The PDK used here is ASAP7 with modified .lib files: the timing, capacitance and power values were changed, while the .lef, .gds and wire RC files are unchanged. All results below are for the modified .lib, and differ from what the original PDK gives.

[src/rtl/mc_pkg.sv]
// Shared states, ALU operation codes, opcode/funct values and mux-select encodings for the
// multicycle main controller.
package mc_pkg;

   typedef enum logic [4:0] {
      StFetch, StDecode, StMemAdr, StMemRd, StMemWb, StMemWr, StExec, StAluWb,
      StIExecS, StIExecZ, StIWb, StBranch, StJump, StJal, StJr, StMdStart, StMdWait
   } state_t;

   typedef enum logic [3:0] {
      AluAdd   = 4'd0,
      AluSub   = 4'd1,
      AluAnd   = 4'd2,
      AluOr    = 4'd3,
      AluXor   = 4'd4,
      AluSlt   = 4'd5,
      AluLui   = 4'd6,
      AluLez   = 4'd7,
      AluGtz   = 4'd8,
      AluFunct = 4'd9
   } aluop_t;

   localparam logic [5:0] OpRtype = 6'b000000;
   localparam logic [5:0] OpJ     = 6'b000010;
   localparam logic [5:0] OpJal   = 6'b000011;
   localparam logic [5:0] OpBeq   = 6'b000100;
   localparam logic [5:0] OpBne   = 6'b000101;
   localparam logic [5:0] OpBlez  = 6'b000110;
   localparam logic [5:0] OpBgtz  = 6'b000111;
   localparam logic [5:0] OpAddi  = 6'b001000;
   localparam logic [5:0] OpSlti  = 6'b001010;
   localparam logic [5:0] OpAndi  = 6'b001100;
   localparam logic [5:0] OpOri   = 6'b001101;
   localparam logic [5:0] OpXori  = 6'b001110;
   localparam logic [5:0] OpLui   = 6'b001111;
   localparam logic [5:0] OpLb    = 6'b100000;
   localparam logic [5:0] OpLh    = 6'b100001;
   localparam logic [5:0] OpLw    = 6'b100011;
   localparam logic [5:0] OpLbu   = 6'b100100;
   localparam logic [5:0] OpSw    = 6'b101011;

   localparam logic [5:0] FnJr       = 6'b001000;
   localparam logic [3:0] FnMulDivHi = 4'b0110;

   localparam logic [1:0] RegDstRt    = 2'd0;
   localparam logic [1:0] RegDstRd    = 2'd1;
   localparam logic [1:0] RegDstRa    = 2'd2;
   localparam logic [1:0] MemToRegAlu = 2'd0;
   localparam logic [1:0] MemToRegMem = 2'd1;
   localparam logic [1:0] MemToRegPc  = 2'd2;
   localparam logic [1:0] SrcBRt      = 2'd0;
   localparam logic [1:0] SrcBFour    = 2'd1;
   localparam logic [1:0] SrcBImm     = 2'd2;
   localparam logic [1:0] SrcBImmSh   = 2'd3;
   localparam logic [1:0] PcSrcAlu    = 2'd0;
   localparam logic [1:0] PcSrcAluOut = 2'd1;
   localparam logic [1:0] PcSrcJump   = 2'd2;
   localparam logic [1:0] PcSrcRs     = 2'd3;

   // Instruction class dispatch out of DECODE; StFetch means unsupported.
   function automatic state_t decode_next(input logic [5:0] op, input logic [5:0] funct);
      state_t ns;
      ns = StFetch;
      case (op)
         OpRtype: begin
            if (funct == FnJr) ns = StJr;
            else if (funct[5:2] == FnMulDivHi) ns = StMdStart;
            else ns = StExec;
         end
         OpLw, OpLh, OpLb, OpLbu, OpSw:    ns = StMemAdr;
         OpBeq, OpBne, OpBlez, OpBgtz:     ns = StBranch;
         OpAddi, OpSlti:                   ns = StIExecS;
         OpAndi, OpOri, OpXori, OpLui:     ns = StIExecZ;
         OpJ:                              ns = StJump;
         OpJal:                            ns = StJal;
         default:                          ns = StFetch;
      endcase
      return ns;
   endfunction

endpackage

[src/rtl/mc_md_counter.sv]
// Loadable down-counter pacing the mult/div wait; holds at zero rather than wrapping.
module mc_md_counter #(
   parameter int unsigned Width = 6
) (
   input  logic             clk_i,
   input  logic             rst_i,
   input  logic             load_i,
   input  logic [Width-1:0] load_val_i,
   input  logic             dec_i,
   output logic             zero_o
);

   logic [Width-1:0] cnt_q, cnt_d;

   always_comb begin
      cnt_d = cnt_q;
      if (load_i) begin
         cnt_d = load_val_i;
      end else if (dec_i && (cnt_q != '0)) begin
         cnt_d = cnt_q - Width'(1);
      end
   end

   always_ff @(posedge clk_i or posedge rst_i) begin
      if (rst_i) cnt_q <= '0;
      else       cnt_q <= cnt_d;
   end

   assign zero_o = (cnt_q == '0);

endmodule

[src/rtl/mc_maindec.sv]
// Multicycle MIPS32 main controller: Moore FSM driving datapath muxes and enables per cycle,
// with memory-ready handshake and a fixed-length mult/div wait.
module mc_maindec
   import mc_pkg::*;
#(
   parameter int unsigned MULDIV_CYCLES = 32,
   parameter bit          MEM_HANDSHAKE = 1'b1
) (
   input  logic       clk,
   input  logic       reset,
   input  logic [5:0] op,
   input  logic [5:0] funct,
   input  logic       mem_ready,
   output logic       pcwrite,
   output logic       branch,
   output logic       ne,
   output logic       iord,
   output logic       memread,
   output logic       memwrite,
   output logic       irwrite,
   output logic [1:0] regdst,
   output logic [1:0] memtoreg,
   output logic       regwrite,
   output logic       alusrca,
   output logic [1:0] alusrcb,
   output logic [1:0] pcsrc,
   output logic [3:0] aluop,
   output logic       half,
   output logic       b,
   output logic       lbu,
   output logic       mdstart,
   output logic       illegal
);

   localparam int unsigned CntW = $clog2(MULDIV_CYCLES + 1);

   state_t state_q, state_d;
   logic   mem_ok, cnt_load, cnt_dec, cnt_zero;
   logic   size_half, size_b, size_lbu;

   assign mem_ok    = MEM_HANDSHAKE ? mem_ready : 1'b1;
   assign size_half = (op == OpLh);
   assign size_b    = (op == OpLb) || (op == OpLbu);
   assign size_lbu  = (op == OpLbu);

   mc_md_counter #(
      .Width(CntW)
   ) u_md_counter (
      .clk_i      (clk),
      .rst_i      (reset),
      .load_i     (cnt_load),
      .load_val_i (CntW'(MULDIV_CYCLES - 1)),
      .dec_i      (cnt_dec),
      .zero_o     (cnt_zero)
   );

   always_ff @(posedge clk or posedge reset) begin
      if (reset) state_q <= StFetch;
      else       state_q <= state_d;
   end

   always_comb begin
      state_d  = state_q;
      pcwrite  = 1'b0;
      branch   = 1'b0;
      ne       = 1'b0;
      iord     = 1'b0;
      memread  = 1'b0;
      memwrite = 1'b0;
      irwrite  = 1'b0;
      regdst   = RegDstRt;
      memtoreg = MemToRegAlu;
      regwrite = 1'b0;
      alusrca  = 1'b0;
      alusrcb  = SrcBRt;
      pcsrc    = PcSrcAlu;
      aluop    = AluAdd;
      half     = 1'b0;
      b        = 1'b0;
      lbu      = 1'b0;
      mdstart  = 1'b0;
      illegal  = 1'b0;
      cnt_load = 1'b0;
      cnt_dec  = 1'b0;

      case (state_q)
         StFetch: begin
            memread = 1'b1;
            alusrcb = SrcBFour;
            if (mem_ok) begin
               irwrite = 1'b1;
               pcwrite = 1'b1;
               state_d = StDecode;
            end
         end
         StDecode: begin
            alusrcb = SrcBImmSh;
            state_d = decode_next(op, funct);
            illegal = (state_d == StFetch);
         end
         StMemAdr: begin
            alusrca = 1'b1;
            alusrcb = SrcBImm;
            state_d = (op == OpSw) ? StMemWr : StMemRd;
         end
         StMemRd: begin
            memread = 1'b1;
            iord    = 1'b1;
            half    = size_half;
            b       = size_b;
            lbu     = size_lbu;
            if (mem_ok) state_d = StMemWb;
         end
         StMemWb: begin
            memtoreg = MemToRegMem;
            regwrite = 1'b1;
            half     = size_half;
            b        = size_b;
            lbu      = size_lbu;
            state_d  = StFetch;
         end
         StMemWr: begin
            memwrite = 1'b1;
            iord     = 1'b1;
            if (mem_ok) state_d = StFetch;
         end
         StExec: begin
            alusrca = 1'b1;
            aluop   = AluFunct;
            state_d = StAluWb;
         end
         StAluWb: begin
            regdst   = RegDstRd;
            regwrite = 1'b1;
            state_d  = StFetch;
         end
         StIExecS: begin
            alusrca = 1'b1;
            alusrcb = SrcBImm;
            aluop   = (op == OpSlti) ? AluSlt : AluAdd;
            state_d = StIWb;
         end
         StIExecZ: begin
            alusrca = 1'b1;
            alusrcb = SrcBImm;
            case (op)
               OpAndi:  aluop = AluAnd;
               OpOri:   aluop = AluOr;
               OpXori:  aluop = AluXor;
               default: aluop = AluLui;
            endcase
            state_d = StIWb;
         end
         StIWb: begin
            regwrite = 1'b1;
            state_d  = StFetch;
         end
         StBranch: begin
            alusrca = 1'b1;
            pcsrc   = PcSrcAluOut;
            branch  = 1'b1;
            ne      = (op == OpBne);
            case (op)
               OpBlez:  aluop = AluLez;
               OpBgtz:  aluop = AluGtz;
               default: aluop = AluSub;
            endcase
            state_d = StFetch;
         end
         StJump: begin
            pcsrc   = PcSrcJump;
            pcwrite = 1'b1;
            state_d = StFetch;
         end
         StJal: begin
            pcsrc    = PcSrcJump;
            pcwrite  = 1'b1;
            regdst   = RegDstRa;
            memtoreg = MemToRegPc;
            regwrite = 1'b1;
            state_d  = StFetch;
         end
         StJr: begin
            pcsrc   = PcSrcRs;
            pcwrite = 1'b1;
            state_d = StFetch;
         end
         StMdStart: begin
            mdstart  = 1'b1;
            cnt_load = 1'b1;
            state_d  = StMdWait;
         end
         StMdWait: begin
            if (cnt_zero) state_d = StFetch;
            else          cnt_dec = 1'b1;
         end
         default: state_d = StFetch;
      endcase

      // Reset is asynchronous, so enables must drop combinationally too.
      if (reset) begin
         pcwrite  = 1'b0;
         branch   = 1'b0;
         memread  = 1'b0;
         memwrite = 1'b0;
         irwrite  = 1'b0;
         regwrite = 1'b0;
         mdstart  = 1'b0;
         illegal  = 1'b0;
      end
   end

endmodule

[config.mk]
export PLATFORM = asap7
export DESIGN_NAME = mc_maindec
export DESIGN_NICKNAME = d
export VERILOG_FILES = /design/src/rtl/mc_pkg.sv /design/src/rtl/mc_md_counter.sv /design/src/rtl/mc_maindec.sv
export SDC_FILE = /design/constraint.sdc
export NUM_CORES = 1
export LEC_CHECK = 0
export BC_NLDM_LIB_FILES = /design/modified/asap7sc7p5t_AO_RVT_FF_nldm_211120.lib /design/modified/asap7sc7p5t_INVBUF_RVT_FF_nldm_220122.lib /design/modified/asap7sc7p5t_OA_RVT_FF_nldm_211120.lib /design/modified/asap7sc7p5t_SIMPLE_RVT_FF_nldm_211120.lib /design/modified/asap7sc7p5t_SEQ_RVT_FF_nldm_220123.lib
export BUFFER_PORTS_ARGS = -buffer_cell BUFx2_ASAP7_75t_R
export CAP_MARGIN = 5
export CELL_PAD_IN_SITES_DETAIL_PLACEMENT = 1
export CELL_PAD_IN_SITES_GLOBAL_PLACEMENT = 2
export CORE_ASPECT_RATIO = 1.4
export CORE_MARGIN = 1
export CORE_UTILIZATION = 36
export CORNER = BC
export CTS_BUF_LIST = BUFx4_ASAP7_75t_R
export CTS_CLUSTER_SIZE = 14
export DETAILED_ROUTE_END_ITERATION = 6
export PLACE_DENSITY_LB_ADDON = 0.05
export SLEW_MARGIN = 25
export SYNTH_ARGS = -nofsm -noshare
export SYNTH_HDL_FRONTEND = slang
export SYNTH_HIERARCHICAL = 1
export SYNTH_MINIMUM_KEEP_SIZE = 0
export SYNTH_SLANG_ARGS = --single-unit
[constraint.sdc]
# times in ps, capacitances in fF
create_clock -name clk -period 350 [get_ports clk]
set_clock_uncertainty 10 [all_clocks]
set_input_delay 70 -clock clk [delete_from_list [all_inputs] [get_ports clk]]
set_output_delay 70 -clock clk [all_outputs]
set_load 5 [all_outputs]
[asap7_excerpts/config.mk]
# Excerpt of asap7/config.mk
# A value set with ?= is a default, which the design's own settings replace.
export DONT_USE_CELLS          = *x1p*_ASAP7* *xp*_ASAP7*
export DONT_USE_CELLS          += SDF* ICG*
export IO_PLACER_H             ?= M4
export IO_PLACER_V             ?= M5
export MIN_ROUTING_LAYER       ?= M2
export MIN_CLK_ROUTING_LAYER   ?= M4
export MAX_ROUTING_LAYER       ?= M7
[asap7_excerpts/tech.lef]
# Excerpt of asap7/lef/asap7_tech_1x_201209.lef
LAYER M2
  TYPE ROUTING ;
  DIRECTION HORIZONTAL ;
  WIDTH 0.018 ;
  PITCH 0.045 0.036 ;
END M2
LAYER M3
  TYPE ROUTING ;
  DIRECTION VERTICAL ;
  PITCH 0.036 ;
  WIDTH 0.018 ;
END M3
LAYER M4
  TYPE ROUTING ;
  DIRECTION HORIZONTAL ;
  PITCH 0.048 ;
  WIDTH 0.024 ;
END M4
LAYER M5
  TYPE ROUTING ;
  DIRECTION VERTICAL ;
  PITCH 0.048 ;
  WIDTH 0.024 ;
END M5
LAYER M6
  TYPE ROUTING ;
  DIRECTION HORIZONTAL ;
  PITCH 0.064 ;
  WIDTH 0.032 ;
END M6
LAYER M7
  TYPE ROUTING ;
  DIRECTION VERTICAL ;
  PITCH 0.064 ;
  WIDTH 0.032 ;
  TYPE ROUTING ;
  DIRECTION VERTICAL ;
END M7
# Excerpt of asap7/lef/asap7sc7p5t_28_R_1x_220121a.lef
SITE asap7sc7p5t
  CLASS CORE ;
  SIZE 0.054 BY 0.270 ;
END asap7sc7p5t
[asap7_excerpts/setRC.tcl]
# Excerpt of asap7/setRC.tcl
# kohm/um and fF/um, for estimates until the routed wires are extracted.
set_layer_rc -layer M2 -resistance 4.62311E-02 -capacitance 1.84542E-01
set_layer_rc -layer M3 -resistance 3.63251E-02 -capacitance 1.53955E-01
set_layer_rc -layer M4 -resistance 2.03083E-02 -capacitance 1.89434E-01
set_layer_rc -layer M5 -resistance 1.93005E-02 -capacitance 1.71593E-01
set_layer_rc -layer M6 -resistance 1.18619E-02 -capacitance 1.76146E-01
set_layer_rc -layer M7 -resistance 1.25311E-02 -capacitance 1.47030E-01
set_wire_rc -signal -resistance 3.23151E-02 -capacitance 1.73323E-01
set_wire_rc -clock -resistance 5.13971E-02 -capacitance 1.44549E-01
[asap7_excerpts/modified/cells.lib]
/* modified .lib: these are not the original PDK's values */
/* Excerpt of the modified library that the flow read. It holds, for a selection of cell families,
   the type with the most instances after synthesis of run 1. Some cells of the worst setup path
   after layout of run 1 are included. Delay tables are given for some arcs of that path, cut to the
   rows and columns near its slews and loads. The other tables are samples, cut to their first index
   points. All files have the units and conditions of the first. Everything else is left out. */
/* /design/modified/asap7sc7p5t_AO_RVT_FF_nldm_211120.lib (modified) */
library (asap7sc7p5t_AO_RVT_FF_nldm_211120) {
  delay_model : table_lookup;
  capacitive_load_unit (1,ff);
  leakage_power_unit : "1pW";
  time_unit : "1ps";
  voltage_unit : "1V";
  nom_voltage : 0.77;
  lu_table_template (delay_template_7x7_x1) {
    variable_1 : input_net_transition;
    variable_2 : total_output_net_capacitance;
  }
  cell (AO21x1_ASAP7_75t_R) {
    area : 0.08748;
    leakage_power () {
      value : 114.821;
    }
    pin (Y) {
      direction : output;
      function : "(A1 * A2) + (B)";
      max_capacitance : 46.08;
      timing () {
        related_pin : "A1";
        timing_sense : positive_unate;
        timing_type : combinational;
        cell_rise (delay_template_7x7_x1) {
          index_1 ("5, 10, 20");
          index_2 ("0.72, 1.44, 2.88");
          values ( \
            "8.85996, 10.4944, 13.422", \
            "9.49082, 11.128, 14.0517", \
            "10.5353, 12.2024, 15.1572" \
          );
        }
      }
    }
    pin (A1) {
      direction : input;
      capacitance : 0.74401;
    }
    pin (A2) {
      direction : input;
      capacitance : 0.761008;
    }
    pin (B) {
      direction : input;
      capacitance : 0.761356;
    }
  }
}
/* /design/modified/asap7sc7p5t_INVBUF_RVT_FF_nldm_220122.lib (modified) */
library (asap7sc7p5t_INVBUF_RVT_FF_nldm_211120) {
  lu_table_template (delay_template_7x7_x1) {
    variable_1 : input_net_transition;
    variable_2 : total_output_net_capacitance;
  }
  power_lut_template (power_template_7x7_x1) {
    variable_1 : input_transition_time;
    variable_2 : total_output_net_capacitance;
  }
  cell (BUFx2_ASAP7_75t_R) {
    area : 0.0729;
    pin (Y) {
      direction : output;
      function : "A";
      max_capacitance : 92.16;
      timing () {
        related_pin : "A";
        timing_sense : positive_unate;
        timing_type : combinational;
        cell_fall (delay_template_7x7_x1) {
          index_1 ("5, 10, 20");
          index_2 ("2.88, 5.76");
          values ( \
            "11.5481, 14.3715", \
            "12.7614, 15.5632", \
            "15.0808, 17.8845" \
          );
        }
      }
    }
    pin (A) {
      direction : input;
      capacitance : 0.69245;
    }
  }
  cell (BUFx6f_ASAP7_75t_R) {
    area : 0.1458;
    leakage_power () {
      value : 289.632;
    }
    pin (Y) {
      direction : output;
      function : "A";
      max_capacitance : 184.32;
    }
    pin (A) {
      direction : input;
      capacitance : 1.59979;
    }
  }
  cell (INVx1_ASAP7_75t_R) {
    area : 0.04374;
    leakage_power () {
      value : 52.1859;
    }
    pin (Y) {
      direction : output;
      function : "!A";
      max_capacitance : 46.08;
      timing () {
        related_pin : "A";
        timing_sense : negative_unate;
        timing_type : combinational;
        cell_rise (delay_template_7x7_x1) {
          index_1 ("5, 10, 20");
          index_2 ("0.72, 1.44");
          values ( \
            "3.75808, 5.18704", \
            "4.82754, 6.40386", \
            "6.34103, 8.43486" \
          );
        }
      }
      internal_power () {
        related_pin : "A";
        rise_power (power_template_7x7_x1) {
          index_1 ("5, 10, 20");
          index_2 ("0.72, 1.44, 2.88");
          values ( \
            "0.126452, 0.130234, 0.133337", \
            "0.121752, 0.124028, 0.126332", \
            "0.123394, 0.124283, 0.125025" \
          );
        }
      }
    }
    pin (A) {
      direction : input;
      capacitance : 0.69739;
    }
  }
}
/* /design/modified/asap7sc7p5t_OA_RVT_FF_nldm_211120.lib (modified) */
library (asap7sc7p5t_OA_RVT_FF_nldm_211120) {
  lu_table_template (delay_template_7x7_x1) {
    variable_1 : input_net_transition;
    variable_2 : total_output_net_capacitance;
  }
  cell (OA211x2_ASAP7_75t_R) {
    area : 0.11664;
    leakage_power () {
      value : 171.397;
    }
    pin (Y) {
      direction : output;
      function : "(A1 * B * C) + (A2 * B * C)";
      max_capacitance : 92.16;
      timing () {
        related_pin : "A1";
        timing_sense : positive_unate;
        timing_type : combinational;
        cell_rise (delay_template_7x7_x1) {
          index_1 ("5, 10, 20");
          index_2 ("1.44, 2.88, 5.76");
          values ( \
            "12.7769, 14.6807, 17.825", \
            "13.7139, 15.5546, 18.714", \
            "15.518, 17.4033, 20.5508" \
          );
        }
      }
    }
    pin (A1) {
      direction : input;
      capacitance : 0.817161;
    }
    pin (A2) {
      direction : input;
      capacitance : 0.861333;
    }
    pin (B) {
      direction : input;
      capacitance : 0.659896;
    }
    pin (C) {
      direction : input;
      capacitance : 0.675364;
    }
  }
}
/* /design/modified/asap7sc7p5t_SIMPLE_RVT_FF_nldm_211120.lib (modified) */
library (asap7sc7p5t_SIMPLE_RVT_FF_nldm_250407) {
  lu_table_template (delay_template_7x7) {
    variable_1 : input_net_transition;
    variable_2 : total_output_net_capacitance;
  }
  power_lut_template (power_template_7x7) {
    variable_1 : input_transition_time;
    variable_2 : total_output_net_capacitance;
  }
  cell (AND2x2_ASAP7_75t_R) {
    area : 0.08748;
    cell_leakage_power : 95.0451;
    leakage_power () {
      value : 95.0451;
    }
    pin (Y) {
      direction : output;
      function : "(A * B)";
      max_capacitance : 92.16;
      timing () {
        related_pin : "A";
        timing_sense : positive_unate;
        timing_type : combinational;
        cell_fall (delay_template_7x7) {
          index_1 ("20, 40");
          index_2 ("1.44, 2.88");
          values ( \
            "18.0323, 20.0865", \
            "22.8243, 24.9691" \
          );
        }
      }
      internal_power () {
        related_pin : "B";
        rise_power (power_template_7x7) {
          index_1 ("5, 10, 20");
          index_2 ("1.44, 2.88, 5.76");
          values ( \
            "0.542826, 0.560953, 0.5784", \
            "0.534617, 0.550462, 0.569675", \
            "0.524288, 0.534088, 0.554668" \
          );
        }
      }
    }
    pin (A) {
      direction : input;
      capacitance : 0.684288;
    }
    pin (B) {
      direction : input;
      capacitance : 0.698183;
    }
  }
  cell (NAND2x1_ASAP7_75t_R) {
    area : 0.08748;
    cell_leakage_power : 148.236;
    leakage_power () {
      value : 148.236;
    }
    pin (Y) {
      direction : output;
      function : "(!A) + (!B)";
      max_capacitance : 46.08;
    }
    pin (A) {
      direction : input;
      capacitance : 1.52136;
    }
    pin (B) {
      direction : input;
      capacitance : 1.52358;
    }
  }
  cell (NAND2x2_ASAP7_75t_R) {
    area : 0.1458;
    pin (Y) {
      direction : output;
      function : "(!A) + (!B)";
      max_capacitance : 92.16;
      timing () {
        related_pin : "B";
        timing_sense : negative_unate;
        timing_type : combinational;
        cell_rise (delay_template_7x7) {
          index_1 ("40, 80");
          index_2 ("5.76, 11.52, 23.04");
          values ( \
            "18.3586, 25.6836, 38.051", \
            "24.6986, 34.3245, 49.0801" \
          );
        }
      }
    }
    pin (A) {
      direction : input;
      capacitance : 2.95972;
    }
    pin (B) {
      direction : input;
      capacitance : 3.13268;
    }
  }
  cell (NOR2x1_ASAP7_75t_R) {
    area : 0.08748;
    cell_leakage_power : 84.8649;
    leakage_power () {
      value : 84.8649;
    }
    pin (Y) {
      direction : output;
      function : "(!A * !B)";
      max_capacitance : 46.08;
      timing () {
        related_pin : "B";
        timing_sense : negative_unate;
        timing_type : combinational;
        cell_fall (delay_template_7x7) {
          index_1 ("20, 40, 80");
          index_2 ("1.44, 2.88, 5.76");
          values ( \
            "9.484, 12.9565, 18.6844", \
            "12.049, 16.6061, 23.6999", \
            "15.4719, 21.4626, 30.8606" \
          );
        }
      }
    }
    pin (A) {
      direction : input;
      capacitance : 1.29643;
    }
    pin (B) {
      direction : input;
      capacitance : 1.31399;
    }
  }
  cell (OR3x1_ASAP7_75t_R) {
    area : 0.08748;
    cell_leakage_power : 98.289;
    leakage_power () {
      value : 98.289;
    }
    pin (Y) {
      direction : output;
      function : "(A) + (B) + (C)";
      max_capacitance : 46.08;
    }
    pin (A) {
      direction : input;
      capacitance : 0.738675;
    }
    pin (B) {
      direction : input;
      capacitance : 0.692901;
    }
    pin (C) {
      direction : input;
      capacitance : 0.730283;
    }
  }
  cell (OR4x1_ASAP7_75t_R) {
    area : 0.10206;
    pin (Y) {
      direction : output;
      function : "(A) + (B) + (C) + (D)";
      max_capacitance : 46.08;
      timing () {
        related_pin : "D";
        timing_sense : positive_unate;
        timing_type : combinational;
        cell_fall (delay_template_7x7) {
          index_1 ("5, 10, 20");
          index_2 ("0.72, 1.44, 2.88");
          values ( \
            "14.7769, 16.446, 19.176", \
            "15.238, 16.9058, 19.633", \
            "16.1116, 17.784, 20.5111" \
          );
        }
      }
    }
    pin (A) {
      direction : input;
      capacitance : 0.742331;
    }
    pin (B) {
      direction : input;
      capacitance : 0.693419;
    }
    pin (C) {
      direction : input;
      capacitance : 0.691937;
    }
    pin (D) {
      direction : input;
      capacitance : 0.712401;
    }
  }
  cell (TIEHIx1_ASAP7_75t_R) {
    area : 0.04374;
    cell_leakage_power : 0.925385;
    leakage_power () {
      value : 0.925385;
    }
    pin (H) {
      direction : output;
      function : "1";
    }
  }
  cell (XNOR2x1_ASAP7_75t_R) {
    area : 0.17496;
    cell_leakage_power : 199.079;
    leakage_power () {
      value : 199.079;
    }
    pin (Y) {
      direction : output;
      function : "(A * B) + (!A * !B)";
      max_capacitance : 46.08;
      timing () {
        related_pin : "A";
        timing_sense : non_unate;
        timing_type : combinational;
        cell_rise (delay_template_7x7) {
          index_1 ("5, 10");
          index_2 ("0.72, 1.44, 2.88");
          values ( \
            "4.59631, 5.82445, 8.1845", \
            "5.56856, 6.77356, 9.13167" \
          );
        }
      }
    }
    pin (A) {
      direction : input;
      capacitance : 2.01746;
    }
    pin (B) {
      direction : input;
      capacitance : 2.03909;
    }
  }
}
/* /design/modified/asap7sc7p5t_SEQ_RVT_FF_nldm_220123.lib (modified) */
library (asap7sc7p5t_SEQ_RVT_FF_nldm_220123) {
  lu_table_template (delay_template_7x7) {
    variable_1 : input_net_transition;
    variable_2 : total_output_net_capacitance;
  }
  power_lut_template (passive_power_template_7x1) {
    variable_1 : input_transition_time;
  }
  cell (DFFASRHQNx1_ASAP7_75t_R) {
    area : 0.37908;
    leakage_power () {
      value : 366.088;
    }
    pin (QN) {
      direction : output;
      function : "IQN";
      max_capacitance : 46.08;
      timing () {
        related_pin : "CLK";
        timing_sense : non_unate;
        timing_type : rising_edge;
        cell_fall (delay_template_7x7) {
          index_1 ("5, 10, 20");
          index_2 ("5.76, 11.52, 23.04, 46.08");
          values ( \
            "37.2173, 47.471, 65.7745, 101.147", \
            "38.2304, 48.4837, 66.7715, 102.131", \
            "40.0818, 50.3333, 68.6176, 103.955" \
          );
        }
      }
    }
    pin (CLK) {
      direction : input;
      capacitance : 0.52831;
      internal_power () {
        when : "(!D * !RESETN * !SETN * !QN)";
        rise_power (passive_power_template_7x1) {
          index_1 ("5, 10, 20");
          values ( \
            "0.22746, 0.224169, 0.220981" \
          );
        }
      }
    }
    pin (D) {
      direction : input;
      capacitance : 0.6546;
    }
    pin (RESETN) {
      direction : input;
      capacitance : 0.843054;
    }
    pin (SETN) {
      direction : input;
      capacitance : 1.22268;
    }
    ff (IQN,IQNN) {
      clear : "!SETN";
      clocked_on : "CLK";
      next_state : "!D";
      preset : "!RESETN";
    }
  }
}
# results with the modified .lib
# Yosys cells after proc, flatten, opt, wreduce, memory -nomap -nowiden
# Index checks and enable logic that the tools add are counted.
[classes]
addsub = 1
mux = 45
n_eq_ne = 39
n_reduce_logical = 22
[ops]
columns = ["op", "count"]
rows = [
  ["5-bit one-hot mux with 9 select lines", 1],
  ["6-bit by 4-bit == test with 1-bit output, second input constant", 7],
  ["5-bit by 4-bit == test with 1-bit output, second input constant", 8],
  ["5-bit one-hot mux with 7 select lines", 1],
  ["6-bit == test, second input constant", 5],
  ["5-bit two-way mux", 5],
  ["6-bit by 3-bit == test with 1-bit output, second input constant", 4],
  ["1-bit two-way mux", 24],
  ["5-bit by 3-bit == test with 1-bit output, second input constant", 4],
  ["4-bit one-hot mux with 4 select lines", 1],
  ["6-bit by 2-bit == test with 1-bit output, second input constant", 2],
  ["6-bit zero test", 2],
  ["6-bit two-way mux", 2],
  ["2-bit one-hot mux with 3 select lines", 2],
  ["2-bit OR reduction", 6],
  ["4-bit OR reduction", 3],
  ["5-bit by 2-bit == test with 1-bit output, second input constant", 2],
  ["5-bit zero test", 2],
  ["5-bit OR reduction", 2],
  ["3-bit one-hot mux with 3 select lines", 1],
  ["4-bit two-way mux", 2],
  ["2-bit != test, second input constant", 4],
  ["2-bit one-hot mux with 2 select lines", 2],
  ["4-bit one-hot mux with 2 select lines", 1],
  ["12 further kinds", 14],
]
[word_totals]
inputBits = 15
reg_bits = 11
output_inout_bits = 26
elab_cells = 109

# Depth between registers and ports, before layout
# Gate-level depths: netlist of run 1.
[depth]
word_depth = 8
ltp_mapped = 9
depth_no_buf = 8

# Cells and area by module
# The synthesis of run 1 kept the hierarchy.
[modules_own_cells]
columns = ["mod", "instances", "area_per_inst_um2", "seq_area_each_um2", "cells_each"]
rows = [
  ["mc_maindec", 1, 15.674, 1.895, 152],
  ["mc_md_counter", 1, 5.832, 2.274, 43],
]

# Worst setup path before layout of run 1
# No wires, ideal clock.
[synth_timing]
path_kind = "in2out"
start = "input op[0]"
end = "output aluop[2]"
path_buffers = 1
t_required_ps = 270.0
t_arrival_ps = 159.4
setup_slack_ps = 110.6
cell_stages = 5
cell_sequence = "BUFx2 INVx1 AND2x2 AND5x1 AO221x1"
[synth_via]
elab_chain_len = 3
word_cells_on_any_way = 10
cone_classes = "6 x eq/ne; 4 x mux"
[synth_lines]
columns = ["item", "line", "text"]
rows = [
  ["from (decl)", "mc_maindec.sv:11", "input logic [5:0] op,"],
  ["6-bit by 4-bit == test with 1-bit output (tied with other cells)", "mc_maindec.sv:146", "case (op)"],
  ["3-bit one-hot mux with 3 select lines (tied with other cells)", "mc_maindec.sv:146", ""],
  ["4-bit one-hot mux with 4 select lines (*)", "mc_maindec.sv:86", "case (state_q)"],
  ["to (decl)", "mc_maindec.sv:27", "output logic [3:0] aluop,"],
]
# Every way passes the cells marked *; elsewhere a longest branch is shown, timed or not.

# Worst setup path in the final report of run 1
[layout_timing]
start = "register state_q[1]"
end = "output aluop[0]"
[layout_via]
elab_chain_len = 2
word_cells_on_any_way = 5
cone_classes = "4 x eq/ne; 1 x mux"
[layout_lines]
columns = ["item", "line", "text"]
rows = [
  ["from (decl)", "mc_maindec.sv:37", "state_t state_q, state_d;"],
  ["from (signal assigned)", "mc_maindec.sv:58", "if (reset) state_q <= StFetch;"],
  ["from (signal assigned)", "mc_maindec.sv:59", "else state_q <= state_d;"],
  ["5-bit by 4-bit == test with 1-bit output or 5-bit by 3-bit == test with 1-bit output (tied branches)", "mc_maindec.sv:86", ""],
  ["4-bit one-hot mux with 4 select lines (*)", "mc_maindec.sv:86", ""],
]
# Marked as above.

# Cells and area after synthesis of run 1, for the excerpt's cell types
[synth_cell_usage]
columns = ["lib_cell", "count", "total_area_um2"]
rows = [
  ["INVx1", 30, 1.312],
  ["AND2x2", 14, 1.225],
  ["NOR2x1", 12, 1.050],
  ["DFFASRHQNx1", 11, 4.170],
  ["NAND2x1", 11, 0.962],
  ["AO21x1", 10, 0.875],
  ["OR3x1", 9, 0.787],
  ["OA211x2", 7, 0.816],
  ["BUFx6f", 5, 0.729],
  ["OR4x1", 5, 0.510],
  ["BUFx2", 4, 0.292],
  ["NAND2x2", 2, 0.292],
  ["TIEHIx1", 2, 0.087],
  ["XNOR2x1", 1, 0.175],
  ["types not in the excerpt (27)", 72, 8.223],
  ["all cells", 195, 21.506],
]

# Cell delays on the worst setup path of the routed design of run 1
# With extracted wires. A load is pins plus wire; the timer also models wire resistance, so a delay can differ from the table's value at that load.
[layout_path_start]
path_kind = "reg2out"
launch_clk_at_ps = 26.0
[layout_path_arcs]
columns = ["lib_cell", "pins", "edge_in_out", "input_wire_delay_ps", "in_slew_ps", "fanout", "load_fF", "cell_delay_ps", "out_arrival_ps"]
rows = [
  ["DFFASRHQNx1", "CLK to QN", "rise to fall", 0.0, 8.6, 15, 20.08, 60.2, 86.2],
  ["NAND2x2", "B to Y", "fall to rise", 1.5, 76.7, 5, 6.91, 25.9, 113.5],
  ["NOR2x1", "B to Y", "rise to fall", 0.6, 31.7, 4, 3.82, 17.0, 131.1],
  ["AND2x2", "A to Y", "fall to fall", 0.5, 31.4, 3, 2.58, 22.3, 153.9],
  ["AND3x1", "B to Y", "fall to fall", 0.3, 9.9, 1, 0.92, 11.8, 166.0],
  ["OR4x1", "D to Y", "fall to fall", 0.1, 6.7, 1, 0.86, 15.2, 181.3],
  ["BUFx2", "A to Y", "fall to fall", 0.1, 6.1, 1, 5.14, 13.8, 195.2],
]
[layout_path_end]
t_arrival_ps = 195.6
t_required_ps = 270.0
setup_slack_ps = 74.4

# results with the modified .lib
==> results.md, run 1 <==
* Die Footprint at around 95 sq um
* Worst R2R Setup Slack at about 150 ps
* First-pass GRT wire length at roughly 910 um
* H-tree depth at 1
* Cts hold-fix bufs at 0
* CP Capture Point: aluop[0]
* Endpoints failing hold at 0
* Ys flop type: DFFASRHQNx1
* M2 Wirelength at 178 um
* Layout area overhead at 20.1%
* M4 WL post-DR at between 30 and 40 um
* Vias at roughly 1900
* Final Wtd Congestion at between 0.5 and 0.6
* Outcome: finished, final reports clean
* CP Launch Type: flop
* Fmax at ~3600 MHz
* Synthesized area at 21.5 sq um
* Reg power frac at 0.230
* Share of flip-flops with an asynchronous set or reset at 1.00
* Drt first pass iters at 2
* Worst endpoint required time at roughly 270 ps
* Latest clock arrival within the worst-skew pair at around 26 ps
* Worst slew pin tran at 88.9 ps
* RR Endpoint: u_md_counter/cnt_q[2]$_DFFE_PP0P_
* Setup bufs post-CTS at 0
* Flops & latches, synth at 11
* Slew Limit Fails at 0
* Setup TNS at 0 ps
* CORE AREA at 57.7 sq um
* Max layer used: M5
* Cell depth of the worst setup path at 6
* Switching Share at 0.625
* Switch Pwr at 269 uW
* Seq/Total Area, Yosys at 0.194
* Drt total wl at between 500 and 600 um
* Commonest non-fill, non-tap cell in the layout: BUFx2
* Post-DP HPWL at roughly 470 um
* CP cell instances: NAND2x2 > NOR2x1 > AND2x2 > AND3x1 > OR4x1 > BUFx2
* Tmin final at roughly 280 ps
* CTS root buf: BUFx4
* Num rows at 33
* Die height at between 10 and 15 um
* Tot GR Track Use at 0.0753
* Critical Path Fanout Max at 15
* Post-CTS sizing at 0
* Yosys warnings at 33
* Final core utilization at 0.447
* Comb pwr share at 0.699
* Hold crit path type: reg2reg
* Initial DRC count at 22
* CTS tree: built
* Synthesized netlist cell count at roughly 200
* Worst hold slack at roughly 28 ps
* Slowest CP cell: DFFASRHQNx1
* N_diodes at 0
* Dpl cell area at around 25 sq um
* Pwr dens at between 15000 and 20000 nW/um^2
* Slew headroom at 0.722
* Initial core utilization at 0.372
* Port buffer count at 40
* Ratio of cells with drive above 1 in the final layout at 0.364
* Pleak at ~0.020 uW
* CP max stage delay at about 60 ps
* TritonCTS buffer count at 3
* Synth unique cells at 41
* Crit. Startpoint: state_q[1]$_DFFE_PP0P_
* RSZ-0062 raised after global routing: no
* CP Capture Type: output pin
* Drt wl/cell at 1.83 um
* Critical path class: reg2out
* Int Power at approximately 160 uW
* Die width at 8.53 um
* Clk buf depth at 2
* Largest net degree at the start of global routing at 16
* Final #Nets at approximately 260
* Fin crit share at 0.787
* Power share of the clock group at 0.071
* Max Cap Violations at 0
* Worst Path Arrival at slightly below 200 ps
* R2R Path Start: state_q[1]$_DFFE_PP0P_
* Worst r2r path cells at 6
* Cell area after layout at 25.8 sq um
* Peak VDD IR at roughly 2500 uV
* Final setup viols at 0
* Critical path's top delay family: simple AND/OR/NAND/NOR gates
* Clk slew on worst S/H paths at about 8.7 ps
* # IOs at 41
* Post-DRT Antenna Nets at 0
* Drt via density at ~6.2
* Residual DRC at 0
* Highest-count cells in the layout ignoring fill and taps: BUFx2 (40), INVx1 (31), TIEHIx1 (16), AND2x2 (14), AND3x1 (14)
* WL M3 at between 300 and 400 um
* Total grt overflow at 0
* Avg Inst Size Synth at between 0.1 and 0.15 sq um
* Clk sinks at 11
* Vias in the first global route at 2035
* Worst path bufs/invs at 1
stage by stage:
step	total power (uW)	setup slack [ps]	instances
floorplan	366	111	209
CTS	433	73.5	305
detailed placement	401	95.5	301
global placement	397	97.1	301
global route	448	68.0	305
finish	430	74.4	305
worst min-delay path by stage:
| stage | cells past startpoint | from | endpoint | slack [ps] |
|---|---|---|---|---|
| after floorplan | 2 | u_md_counter/cnt_q[5]$_DFFE_PP0P_ | u_md_counter/cnt_q[5]$_DFFE_PP0P_ | 25 |
| after global placement | 2 | u_md_counter/cnt_q[5]$_DFFE_PP0P_ | u_md_counter/cnt_q[5]$_DFFE_PP0P_ | 28 |
| after detailed placement | 2 | u_md_counter/cnt_q[5]$_DFFE_PP0P_ | u_md_counter/cnt_q[5]$_DFFE_PP0P_ | 28 |
| after CTS | 2 | u_md_counter/cnt_q[5]$_DFFE_PP0P_ | u_md_counter/cnt_q[5]$_DFFE_PP0P_ | 29 |
| after global routing | 2 | u_md_counter/cnt_q[5]$_DFFE_PP0P_ | u_md_counter/cnt_q[5]$_DFFE_PP0P_ | 30 |
| final | 2 | u_md_counter/cnt_q[5]$_DFFE_PP0P_ | u_md_counter/cnt_q[5]$_DFFE_PP0P_ | 28 |
registers in the layout, summed over array words and instances (netlist names):
register and flops:
state_q 5, u_md_counter/cnt_q 6
logic make-up (layout without fill, tap and decap cells):
logic type,Yosys count,in the layout,synth area share
other,3,17,0.00610
and+or+nand+nor,89,89,0.394
buffers and inverters,45,75,0.133
xor gates and xnor gates,3,3,0.0231
AOI/OAI and AO/OA,44,44,0.250
DFF,11,11,0.194
power by group through the flow:
stage	Sequential, uW	Clock, uW	Combinational, uW
global route	101	32.3	314
global placement	98.5	0	298
detailed placement	99.9	0	301
CTS	99.6	31.0	302
finish	98.8	30.5	300
floorplan	55.4	0	310
tightest hold or removal path, stage by stage, from the launching register on:
cell	delay, ps
DFFASRHQNx1	29
AOI211x1	7
AO21x1	9
cell usage after synthesis (2+ instances only):
cell type	number	area, sq um
AND4x1	6	0.612
BUFx3	4	0.350
AOI211x1	2	0.350
TIEHIx1	2	0.0875
AND3x1	14	1.22
OR3x1	9	0.787
AOI22x1	2	0.292
OR2x2	3	0.262
DFFASRHQNx1	11	4.17
INVx1	30	1.31
OAI21x1	4	0.467
OA21x2	4	0.408
OA31x2	2	0.437
OR4x1	5	0.510
AND2x2	14	1.22
BUFx6f	5	0.729
OA211x2	7	0.816
AND4x2	4	0.467
NAND2x1	11	0.962
AND5x1	5	0.583
BUFx2	4	0.292
NAND2x2	2	0.292
NOR2x1	12	1.05
AO21x1	10	0.875
AOI21x1	3	0.350
AO221x1	5	0.729
routing by layer:
metal,up-vias,global-route usage
M1,755,-
M2,1034,0.134
M3,83,0.181
M4,30,0.0146
M5,0,0.0292
M6,0,0
M7,-,0
cell type report:
| type | instances | area [sq um] |
|---|---|---|
| multi-input cells | 136 | 14.3 |
| well taps | 66 | 1.92 |
| flip-flops and latches | 11 | 4.17 |
| repair buffers | 40 | 2.92 |
| clock buffers | 3 | 0.306 |
| fillers | 445 | 31.9 |
| clock inverters | 1 | 0.0437 |
| tie cells | 17 | 0.744 |
| inverters | 31 | 1.37 |
Note: power is estimated with default switching activity, not from simulation.
==> inputs of run 2 (changes only) <==
- CORE_UTILIZATION: 36 -> 34
- clock period: 350 -> 260 ps (I/O delays scaled with it)
# results with the modified .lib
==> results.md, run 2 (same netlist as run 1, synthesis figures left out) <==
* CTS tree: built
* First-pass GRT wire length at a little over 900 um
* Drt first pass iters at 2
* Pleak at slightly above 0.02 uW
* Total grt overflow at 0
* # IOs at 41
* N_diodes at 0
* Max Cap Violations at 0
* TritonCTS buffer count at 3
* Die width at around 8.7 um
* Post-CTS sizing at 0
* Clk buf depth at 2
* Peak VDD IR at around 3700 uV
* CP Launch Type: flop
* Critical Path Fanout Max at 15
* Dpl cell area at 25.9 sq um
* Fin crit share at 0.933
* Highest-count cells in the layout ignoring fill and taps: BUFx2 (40), INVx1 (31), TIEHIx1 (16), AND2x2 (14), AND3x1 (14)
* Final Wtd Congestion at 0.534
* CP cell instances: OR3x1 > OAI21x1 > AND5x1 > AND4x1 > BUFx2
* Largest net degree at the start of global routing at 16
* CP max stage delay at 56 ps
* Final setup viols at 0
* Final #Nets at approximately 260
* Die Footprint at roughly 99 sq um
* Largest register by flop count: u_md_counter/cnt_q
* Drt via density at between 6 and 7
* Flip-flop count of the largest register after layout at 6
* Tot GR Track Use at 0.0686
* Clk slew on worst S/H paths at between 8 and 9 ps
* Worst Path Arrival at 181 ps
* Initial DRC count at 22
* Final core utilization at 0.430
* Clk sinks at 11
* Setup TNS at 0 ps
* Setup ws final at around 17 ps
* Fmax at slightly above 4000 MHz
* Die height at around 11 um
* Cell area after layout at 26.2 sq um
* Outcome: finished, final reports clean
* Commonest non-fill, non-tap cell in the layout: BUFx2
* Post-DP HPWL at ~470 um
* Drt wl/cell at 1.82 um
* Worst slew pin tran at about 77 ps
* Port buffer count at 40
* RSZ-0062 raised after global routing: no
* Ratio of cells with drive above 1 in the final layout at 0.374
* Endpoints failing hold at 0
* Critical path class: reg2out
* Slew headroom at 0.759
* Setup bufs post-CTS at 0
* Vias in the first global route at 1962
* Pwr dens at 22300 nW/um^2
* Worst endpoint required time at 198 ps
* Slowest CP cell: DFFASRHQNx1
* Tmin final at 243 ps
* Drt total wl at 566 um
* Residual DRC at 0
* Num rows at 34
* Latest clock arrival within the worst-skew pair at between 20 and 30 ps
* CTS root buf: BUFx4
* Hold crit path type: in2async
* CORE AREA at a little over 60 sq um
* Largest registers: u_md_counter/cnt_q: 6 flops, state_q: 5 flops
* Dpl ws at between 40 and 50 ps
* Initial core utilization at 0.353
* Cts hold-fix bufs at 0
* Post-DRT Antenna Nets at 0
* Vias at roughly 1900
* H-tree depth at 1
* CP Capture Type: output pin
* Slew Limit Fails at 0
* Layout area overhead at 22.0%
## run 2: changes by cell type in the layout (fill, tap and decap cells not counted)
cell and change:
BUFx3 +4
## run 2: worst paths after layout
| path | start | endpoint | slack [ps] | cells past startpoint |
|---|---|---|---|---|
| setup / recovery | state_q[0]$_DFFE_PP0P_ | half | 17 | 5 |
| hold / removal | reset | u_md_counter/cnt_q[0]$_DFFE_PP0P_ | 27 | 2 |
| setup reg to reg | state_q[1]$_DFFE_PP0P_ | u_md_counter/cnt_q[2]$_DFFE_PP0P_ | 53 | 7 |
| hold reg to reg | u_md_counter/cnt_q[5]$_DFFE_PP0P_ | u_md_counter/cnt_q[5]$_DFFE_PP0P_ | 28 | 2 |
| max in group asynchronous | reset | state_q[3]$_DFFE_PP0P_ | 197 | 2 |
| min in group clk | u_md_counter/cnt_q[5]$_DFFE_PP0P_ | u_md_counter/cnt_q[5]$_DFFE_PP0P_ | 28 | 2 |
## run 2: worst max-delay path: cells and delay by family, from the launching register on
kind,cells,cell delay [ps]
compound gates,1,4
buf+inv,1,15
simple gates,3,75
flops,1,56
## run 2: through the flow
stage | power (uW) | cells | hold WS, ps
2_1_floorplan | 493 | 209 | 25.4
3_3_place_gp | 542 | 307 | 27.0
3_5_place_dp | 546 | 307 | 28.0
4_1_cts | 589 | 311 | 27.8
5_1_grt | 610 | 311 | 28.7
6_report | 585 | 311 | 27.0
## run 2: area by class of cell
type                    instances  area (sq um)
repair buffers                 44          3.27
clock buffers                   3         0.306
multi-input cells             136          14.3
well taps                      68          1.98
fillers                       471          34.7
tie cells                      17         0.744
inverters                      31          1.37
flip-flops and latches         11          4.17
clock inverters                 1        0.0437
## run 2: where the power goes
part           internal (uW)  switching, uW  total, uW  leakage, uW
clock network           18.4           22.6       40.9     0.000280
registers               53.2           47.1        100      0.00223
logic                    149            294        443       0.0179
## run 2: per-layer routing
metal / GRT usage / vias to the layer above / wire length, um
M7: 0 / - / 0
M6: 0 / 0 / 0
M5: 0.0248 / 0 / 27
M4: 0.00616 / 26 / 22
M3: 0.166 / 78 / 320
M2: 0.129 / 1033 / 195
M1: - / 762 / -
==> inputs of run 3 (changes only) <==
==> constraint.sdc (replaced) <==
# times in ps, capacitances in fF
create_clock -name clk -period 260 [get_ports clk]
set_clock_uncertainty 10 [all_clocks]
set_input_delay 13 -clock clk [delete_from_list [all_inputs] [get_ports clk]]
set_output_delay 13 -clock clk [all_outputs]
set_load 5 [all_outputs]
# results with the modified .lib
==> results.md, run 3 (same netlist as run 1, synthesis figures left out) <==
* Worst path bufs/invs at 2
* First-pass GRT wire length at 951 um
* Num rows at 34
* Die width at approximately 8.7 um
* Fmax at approximately 4600 MHz
* N_diodes at 0
* Residual DRC at 0
* Setup TNS at 0 ps
* Endpoints failing hold at 0
* R2R Path Start: state_q[1]$_DFFE_PP0P_
* H-tree depth at 1
* CP Capture Type: output pin
* CP Launch Type: flop
* Flip-flop count of the largest register after layout at 6
* Tmin final at roughly 220 ps
* Final setup viols at 0
* CTS tree: built
* Worst Path Arrival at 196 ps
* Vias at roughly 1900
* CP max stage delay at 61 ps
* Pwr dens at around 22000 nW/um^2
* Worst endpoint required time at roughly 240 ps
* Dpl cells at just over 300
* Worst slew pin tran at between 80 and 90 ps
* Fin crit share at 0.844
* Critical path class: reg2out
* Highest-count cells in the layout ignoring fill and taps: BUFx2 (43), INVx1 (31), TIEHIx1 (16), AND2x2 (14), AND3x1 (14)
* Total grt overflow at 0
* Tot GR Track Use at 0.0730
* Die height at approximately 11 um
* Largest register by flop count: u_md_counter/cnt_q
* Fin cells at between 300 and 400
* Post-DP HPWL at between 400 and 500 um
* Worst r2r path cells at 6
* Critical path's top delay family: simple AND/OR/NAND/NOR gates
* Die Footprint at ~100 sq um
* Layout area overhead at 22.2%
* Port buffer count at 40
* Post-CTS sizing at 0
* Hold crit path type: in2async
* CORE AREA at 61.0 sq um
* Clk slew on worst S/H paths at 10 ps
* Slew Limit Fails at 0
* RR Endpoint: u_md_counter/cnt_q[2]$_DFFE_PP0P_
* Critical Path Fanout Max at 13
* Latest clock arrival within the worst-skew pair at between 20 and 30 ps
* Setup bufs post-CTS at 0
* Final Wtd Congestion at between 0.5 and 0.6
* Clk sinks at 11
* Clk buf depth at 2
* Pleak at slightly above 0.02 uW
* Final #Nets at 260
* # IOs at 41
* Drt first pass iters at 3
* Largest registers: u_md_counter/cnt_q: 6 flops, state_q: 5 flops
* Slew headroom at 0.723
* Post-DRT Antenna Nets at 0
* Peak VDD IR at approximately 3500 uV
* Worst R2R Setup Slack at between 50 and 60 ps
* Initial core utilization at 0.353
* Largest net degree at the start of global routing at 16
* Max Cap Violations at 0
* CTS root buf: BUFx4
* Drt via density at 6.24
* RSZ-0062 raised after global routing: no
* Worst hold slack at 2.96 ps
* Ratio of cells with drive above 1 in the final layout at 0.377
* Outcome: finished, final reports clean
* Vias in the first global route at 1953
* Commonest non-fill, non-tap cell in the layout: BUFx2
* Drt wl/cell at between 1.5 and 2 um
* Slowest CP cell: DFFASRHQNx1
* Initial DRC count at 33
* CP cell instances: INVx2 > OR3x1 > OAI21x1 > AND5x1 > AND4x1 > BUFx2
* Drt total wl at ~600 um
* TritonCTS buffer count at 3
-- run 3: cell types whose count changed in the layout (fill, tap and decap cells not counted) --
cell,delta
BUFx3,-2
BUFx2,+3
-- run 3: area by class of cell --
cell class              count  area (sq um)
clock inverters             1        0.0437
repair buffers             45          3.31
inverters                  31          1.37
fillers                   469          34.7
well taps                  68          1.98
tie cells                  17         0.744
multi-input cells         136          14.3
flip-flops and latches     11          4.17
clock buffers               3         0.306
-- run 3: timing repair --
item | in CTS | in global routing
setup endpoints to repair | 0 | 0
endpoints found under the hold margin | 14 | 0
hold buffers | 3 | 0
-- run 3: through the flow --
step	instance area, sq um	setup WS (ps)	util	power [uW]
floorplan	22.1	73.0	-	493
global placement	25.7	65.9	0.422	541
detailed placement	25.7	60.9	0.422	544
CTS	26.3	42.5	0.431	588
global route	26.3	35.2	0.431	609
finish	26.3	40.7	0.431	587
-- run 3: worst max path at each step --
stage / startpoint / slack [ps] / endpoint / depth (start not counted)
after floorplan: u_md_counter/cnt_q[0]$_DFFE_PP0P_ / 73 / u_md_counter/cnt_q[3]$_DFFE_PP0P_ / 9
after global placement: state_q[1]$_DFFE_PP0P_ / 66 / u_md_counter/cnt_q[2]$_DFFE_PP0P_ / 6
after detailed placement: state_q[1]$_DFFE_PP0P_ / 61 / u_md_counter/cnt_q[2]$_DFFE_PP0P_ / 6
after CTS: state_q[2]$_DFFE_PP0P_ / 43 / lbu / 6
after global routing: state_q[1]$_DFFE_PP0P_ / 35 / aluop[0] / 6
final: state_q[2]$_DFFE_PP0P_ / 41 / lbu / 6
-- run 3: layer usage --
layer / global-route usage / up-vias / routed length, um
M2: 0.130 / 1060 / 203
M3: 0.177 / 93 / 336
M6: 0 / 0 / 0
M5: 0.0289 / 0 / 30
M1: - / 765 / -
M4: 0.0115 / 28 / 26
M7: 0 / - / 0
-- run 3: worst min-delay path, stage by stage --
cell	delay [ps]
BUFx2	8
BUFx2	12
INVx1	21
-- run 3: report_power, final --
part           internal (uW)  switching, uW  leakage [uW]
registers               53.2           60.3       0.00223
clock network           18.4           23.7      0.000280
logic                    147            284        0.0178
